`config.mk`:
```
export PLATFORM = asap7
export DESIGN_NAME = operand_stack
export DESIGN_NICKNAME = d
export VERILOG_FILES = /design/src/rtl/cpu_pkg.sv /design/src/rtl/operand_stack.sv
export SDC_FILE = /design/constraint.sdc
export NUM_CORES = 1
export LEC_CHECK = 0
export ABC_AREA = 1
export BUFFER_PORTS_ARGS = -buffer_cell BUFx2_ASAP7_75t_R
export CAP_MARGIN = 15
export CORE_MARGIN = 1.5
export CORE_UTILIZATION = 60
export CORNER = TC
export CTS_BUF_LIST = BUFx2_ASAP7_75t_R BUFx4_ASAP7_75t_R BUFx8_ASAP7_75t_R
export CTS_CLUSTER_SIZE = 25
export DETAILED_ROUTE_END_ITERATION = 8
export GPL_TIMING_DRIVEN = 0
export PLACE_DENSITY = 0.79
export SETUP_SLACK_MARGIN = 10.0
export SLEW_MARGIN = 15
export SYNTH_ARGS = -nofsm -noshare
export SYNTH_HDL_FRONTEND = slang
export SYNTH_SLANG_ARGS = --single-unit
```
`constraint.sdc`:
```
# times in ps, capacitances in fF
create_clock -name clk -period 740 [get_ports clk]
set_clock_uncertainty 20 [all_clocks]
set_input_delay 148 -clock clk [delete_from_list [all_inputs] [get_ports clk]]
set_output_delay 148 -clock clk [all_outputs]
set_load 1 [all_outputs]
```
`src/rtl/cpu_pkg.sv`:
```
// Shared CPU package: operation codes understood by the operand stack and
// the sticky trap codes it reports. The CPU decoder uses the same constants
// so both sides agree on the encoding.
package cpu_pkg;

  localparam int OP_W   = 3;
  localparam int TRAP_W = 2;

  // Operand stack operation codes; 5..7 are reserved and behave as NOP.
  localparam logic [OP_W-1:0] OP_NOP       = 3'd0;
  localparam logic [OP_W-1:0] OP_PUSH      = 3'd1;
  localparam logic [OP_W-1:0] OP_POP       = 3'd2;
  localparam logic [OP_W-1:0] OP_REPLACE   = 3'd3;
  localparam logic [OP_W-1:0] OP_POP2_PUSH = 3'd4;

  // Sticky trap codes; the first non-zero code freezes the stack.
  localparam logic [TRAP_W-1:0] TRAP_NONE      = 2'd0;
  localparam logic [TRAP_W-1:0] TRAP_UNDERFLOW = 2'd1;
  localparam logic [TRAP_W-1:0] TRAP_OVERFLOW  = 2'd2;

endpackage

```
`src/rtl/operand_stack.sv`:
```
// Operand stack for a stack-machine CPU (wasm style).
// One operation per rising clk edge, results visible from the next edge.
//
// Ports:
//   clk      - clock, rising edge active
//   reset    - asynchronous, active-low reset
//   op       - operation code (cpu_pkg OP_*)
//   data_in  - value written by PUSH / REPLACE / POP2_PUSH
//   top      - entry at the top of the stack (0 when empty)
//   next     - entry directly below top (0 when fewer than two entries)
//   count    - number of valid entries
//   empty    - count == 0
//   full     - count == DEPTH
//   trap     - sticky error code (cpu_pkg TRAP_*)
module operand_stack
  import cpu_pkg::*;
#(
  parameter int WIDTH = 64,
  parameter int DEPTH = 16
) (
  input  logic                       clk,
  input  logic                       reset,
  input  logic [OP_W-1:0]            op,
  input  logic [WIDTH-1:0]           data_in,
  output logic [WIDTH-1:0]           top,
  output logic [WIDTH-1:0]           next,
  output logic [$clog2(DEPTH):0]     count,
  output logic                       empty,
  output logic                       full,
  output logic [TRAP_W-1:0]          trap
);

  localparam int AW = $clog2(DEPTH);
  localparam int CW = AW + 1;
  localparam logic [CW-1:0] DEPTH_C = CW'(DEPTH);
  localparam logic [CW-1:0] ONE_C   = CW'(1);
  localparam logic [CW-1:0] TWO_C   = CW'(2);

  logic [WIDTH-1:0]  stack_q [DEPTH];
  logic [CW-1:0]     sp_q, sp_d;
  logic [TRAP_W-1:0] trap_q, trap_d;

  logic              wrEn;
  logic [AW-1:0]     wrAddr;
  logic [AW-1:0]     topIdx;
  logic [AW-1:0]     nextIdx;

  // sp_q points one past the top entry; the low bits wrap harmlessly
  // because the read is masked whenever the slot is not valid.
  assign topIdx  = sp_q[AW-1:0] - AW'(1);
  assign nextIdx = sp_q[AW-1:0] - AW'(2);

  // Next-state decode. A failing op records its trap code and leaves
  // storage and count alone; once trapped, everything is ignored.
  always_comb begin
    sp_d   = sp_q;
    trap_d = trap_q;
    wrEn   = 1'b0;
    wrAddr = sp_q[AW-1:0];
    if (trap_q == TRAP_NONE) begin
      case (op)
        OP_PUSH: begin
          if (sp_q == DEPTH_C) begin
            trap_d = TRAP_OVERFLOW;
          end else begin
            wrEn   = 1'b1;
            wrAddr = sp_q[AW-1:0];
            sp_d   = sp_q + ONE_C;
          end
        end
        OP_POP: begin
          if (sp_q == '0) begin
            trap_d = TRAP_UNDERFLOW;
          end else begin
            sp_d = sp_q - ONE_C;
          end
        end
        OP_REPLACE: begin
          if (sp_q == '0) begin
            trap_d = TRAP_UNDERFLOW;
          end else begin
            wrEn   = 1'b1;
            wrAddr = topIdx;
          end
        end
        OP_POP2_PUSH: begin
          // Result lands in the slot that held next; net one entry fewer.
          if (sp_q < TWO_C) begin
            trap_d = TRAP_UNDERFLOW;
          end else begin
            wrEn   = 1'b1;
            wrAddr = nextIdx;
            sp_d   = sp_q - ONE_C;
          end
        end
        default: begin
        end
      endcase
    end
  end

  // Stack pointer and trap state; reset forces an empty, untrapped stack.
  always_ff @(posedge clk or negedge reset) begin
    if (!reset) begin
      sp_q   <= '0;
      trap_q <= TRAP_NONE;
    end else begin
      sp_q   <= sp_d;
      trap_q <= trap_d;
    end
  end

  // Storage is never cleared; the outputs are masked by count instead.
  always_ff @(posedge clk) begin
    if (wrEn) begin
      stack_q[wrAddr] <= data_in;
    end
  end

  assign top   = (sp_q == '0)   ? '0 : stack_q[topIdx];
  assign next  = (sp_q < TWO_C) ? '0 : stack_q[nextIdx];
  assign count = sp_q;
  assign empty = (sp_q == '0);
  assign full  = (sp_q == DEPTH_C);
  assign trap  = trap_q;

endmodule
```
==> flow_metrics.tcl <==
set metrics [dict create \
    dpl_cell_area_mm2 0.00112 \
    setup_ws_ps -2.75 \
    drv_slew 0 \
    die_w_um 45.7 \
    p_clk_share_pct 46.2 \
    via_count 99351 \
    die_h_um 45.7 \
    worst_slew_pin_slew_ps 147 \
    crit_required_ps 572 \
    status "finished with violations" \
    finalWirelength_um 48600 \
    start_kind "flip-flop" \
    ant_nets 0 \
    syn_area_mm2 0.00110 \
    place_hpwl_um 34300 \
    maxCapViolCount 0 \
    finish.utilization_pct 63.7 \
    r2r-start "count[1]" \
    reg2regPathDepth 13 \
    io_buffers 139 \
    initial_core_util_pct 60.6 \
    seqPwrFrac_pct 51.4 \
    hp-class "input pin to async pin" \
    r2r_end "stack_q[13][44]" \
    min_period_ps 743 \
    slew_headroom_pct 54.1 \
    hold_violations 0 \
    leakage_nw 1190 \
    grt_remaining_overflow 0 \
    rsz0062_at_grt "yes" \
    design_area_mm2 0.00115 \
    cts_buffers 133 \
    fillers 9541 \
    crit_end "next[54]" \
    grt_max_degree 17 \
    syn2layout_area_growth_pct 5.13 \
    rows 157 \
    power.density_mw_per_mm2 2790 \
    m3WireLength_um 19900 \
    cts_htree_levels 4 \
    path_clk_slew_ps 17 \
    dieArea_mm2 0.00209 \
    drc 0 \
    cts_tree "built" \
    clk_path_buf_depth 3 \
    final_nets 9462 \
    ys_seq_elements 1031 \
    crit_start "count[0]" \
    dp.cells 9649 \
    clock_sinks 1031 \
    gp_congestion 0.732 \
    ys_seq_area_share_pct 27.5 \
    cp-end-kind "output port" \
    worstSetupPathType "flip-flop to output port" \
    grt_pass1_vias 81812 \
    diodes 0 \
    yosys_warnings 1 \
    arrival_ps 575 \
    drtIter0Drc 2327 \
    wire_per_inst_um 4.92 \
    final_cells 9883 \
    crit_path_max_fanout 10 \
    syn_inst 9111 \
    combPwrFrac_pct 2.4 \
    core_area_mm2 0.00181 \
    vdd_ir_drop_max_uv 2420 \
    r2r_slack_ps 155 \
    dr_wl_m4_um 11800 \
    syn_area_per_cell_um2 0.120 \
    ctsHoldBuffers 0 \
    synthArstFlopShare_pct 0.679 \
    cts_root_buffer "BUFx8" \
    clock_latency_ps 123 \
    tns_ps -5.29 \
    grt_pass1_wl_um 62700 \
    synth-main-ff-cell "DFFHQNx1" \
    firstDrtPassIters 7 \
    ys_types 40 \
    setup_violations 2 \
    internal-power_mw 2.46 \
    viasPerCell 10.1 \
    p_sw_share_pct 23.4 \
    drive_gt1_share_pct 19.9 \
    pin_count 206 \
    p_sw_mw 0.751 \
    routed.top_layer "M7" \
    fmax_mhz 1350 \
    grt.total_usage_pct 26.5 \
    period_share_pct 100 \
    failed_checks "negative setup slack" \
    wl_m2_um 11500 \
]
[what timing repair did]
action	CTS	global route
pin swaps	0	1
setup buffers	2	0
setup endpoints to repair	128	79
gates resized for setup	35	30
[routing by layer]
layer | up-vias | GRT usage [%]
M1 | 30776 | -
M6 | 44 | 0.976
M4 | 3218 | 21.4
M2 | 51208 | 48.3
M7 | - | 0.476
M3 | 13586 | 46.7
M5 | 519 | 15.0
[synth_stat cells, types with 12 or more instances]
library cell / number / area, um2
BUFx6f: 18 / 2.62
AO22x1: 51 / 6.69
OAI21x1: 628 / 73.2
NAND3x1: 504 / 80.8
INVx1: 1050 / 45.9
OA21x2: 393 / 40.1
BUFx4: 20 / 2.04
OR3x1: 22 / 1.92
OA22x2: 63 / 9.19
AOI22x1: 38 / 5.54
BUFx2: 722 / 52.6
NOR3x1: 518 / 83.1
AO21x1: 1498 / 131
OA211x2: 21 / 2.45
BUFx5: 28 / 3.27
AOI21x1: 756 / 88.2
NAND2x1: 759 / 66.4
NOR2x1: 657 / 57.5
OAI22x1: 33 / 4.81
BUFx3: 83 / 7.26
NAND3x2: 12 / 3.50
DFFHQNx1: 1024 / 299
BUFx4f: 100 / 11.7
AND3x1: 28 / 2.45
[power groups by stage]
stage | clock, mW | sequential, mW | combinational (mW)
floorplan | 0 | 1.71 | 0.0596
global placement | 0 | 1.71 | 0.0729
detailed placement | 0 | 1.71 | 0.0733
CTS | 1.44 | 1.66 | 0.0733
global route | 1.50 | 1.65 | 0.0756
finish | 1.48 | 1.65 | 0.0760
[flip-flops by register name, summed over array words and instances, names as in the netlist]
register  flops
stack_q    1024
count         5
trap          2
[kinds of logic after synthesis]
logic type,count (synthesis),synth area share (%)
AOI/OAI and AO/OA,3502,33.3
xor gates and xnor gates,9,0.132
adders and majority gates,1,0.0186
buffers and inverters,2038,11.7
DFF,1031,27.5
other,1,0.00399
and+or+nand+nor,2529,27.3
[stage by stage]
stage | hold slack (ps) | total power [mW] | setup WS, ps
after floorplan | 36.2 | 1.77 | 230
after global placement | 44.2 | 1.78 | 83.7
after detailed placement | 45.1 | 1.78 | 80.0
after CTS | 3.50 | 3.17 | 10.3
after global routing | 1.76 | 3.23 | 5.54
final | 6.30 | 3.21 | -2.75
[worst max-delay path, stage by stage, from the launching register on]
cell         delay [ps]
DFFASRHQNx1          72
BUFx2                44
BUFx2                67
BUFx2                68
BUFx3                58
AO21x1               34
AO21x1               28
AOI221x1             30
BUFx2                32
[final cells by class]
| type | instances | area [um2] | share of cell area, % |
|---|---|---|---|
| multi-input combinational | 6041 | 665 | 57.8 |
| sequential | 1031 | 301 | 26.2 |
| buffer | 980 | 83.0 | 7.21 |
| inverter | 1057 | 46.4 | 4.03 |
| clock buffer | 211 | 31.4 | 2.73 |
| tap | 393 | 11.5 | 0.995 |
| timing repair buffer | 141 | 10.3 | 0.895 |
| clock inverter | 22 | 1.78 | 0.154 |
| tie | 7 | 0.306 | 0.0266 |
[cells in the final DEF, fill, tap and decap left out, drive strengths merged, types with 6 or more instances in the layout]
| master | n |
|---|---|
| AND2 | 10 |
| AND3 | 28 |
| AND4 | 7 |
| AO21 | 1498 |
| AO22 | 51 |
| AO221 | 6 |
| AOI21 | 756 |
| AOI22 | 38 |
| AOI221 | 7 |
| BUF | 1332 |
| DFFASRHQN | 7 |
| DFFHQN | 1024 |
| INV | 1079 |
| NAND2 | 769 |
| NAND3 | 516 |
| NOR2 | 659 |
| NOR3 | 518 |
| OA21 | 393 |
| OA211 | 21 |
| OA22 | 63 |
| OAI21 | 628 |
| OAI22 | 33 |
| OR3 | 22 |
| TIEHI | 7 |
| XOR2 | 8 |
[worst min path at each step]
| stage | startpoint | to | cells past startpoint |
|---|---|---|---|
| CTS | reset | trap[1] | 1 |
| global placement | stack_q[7][57] | stack_q[7][57] | 3 |
| global route | reset | count[3] | 1 |
| finish | reset | trap[1] | 1 |
| floorplan | trap[0] | trap[0] | 1 |
| detailed placement | stack_q[7][34] | stack_q[7][34] | 3 |
No activity file was read; power rests on OpenSTA's default activity.
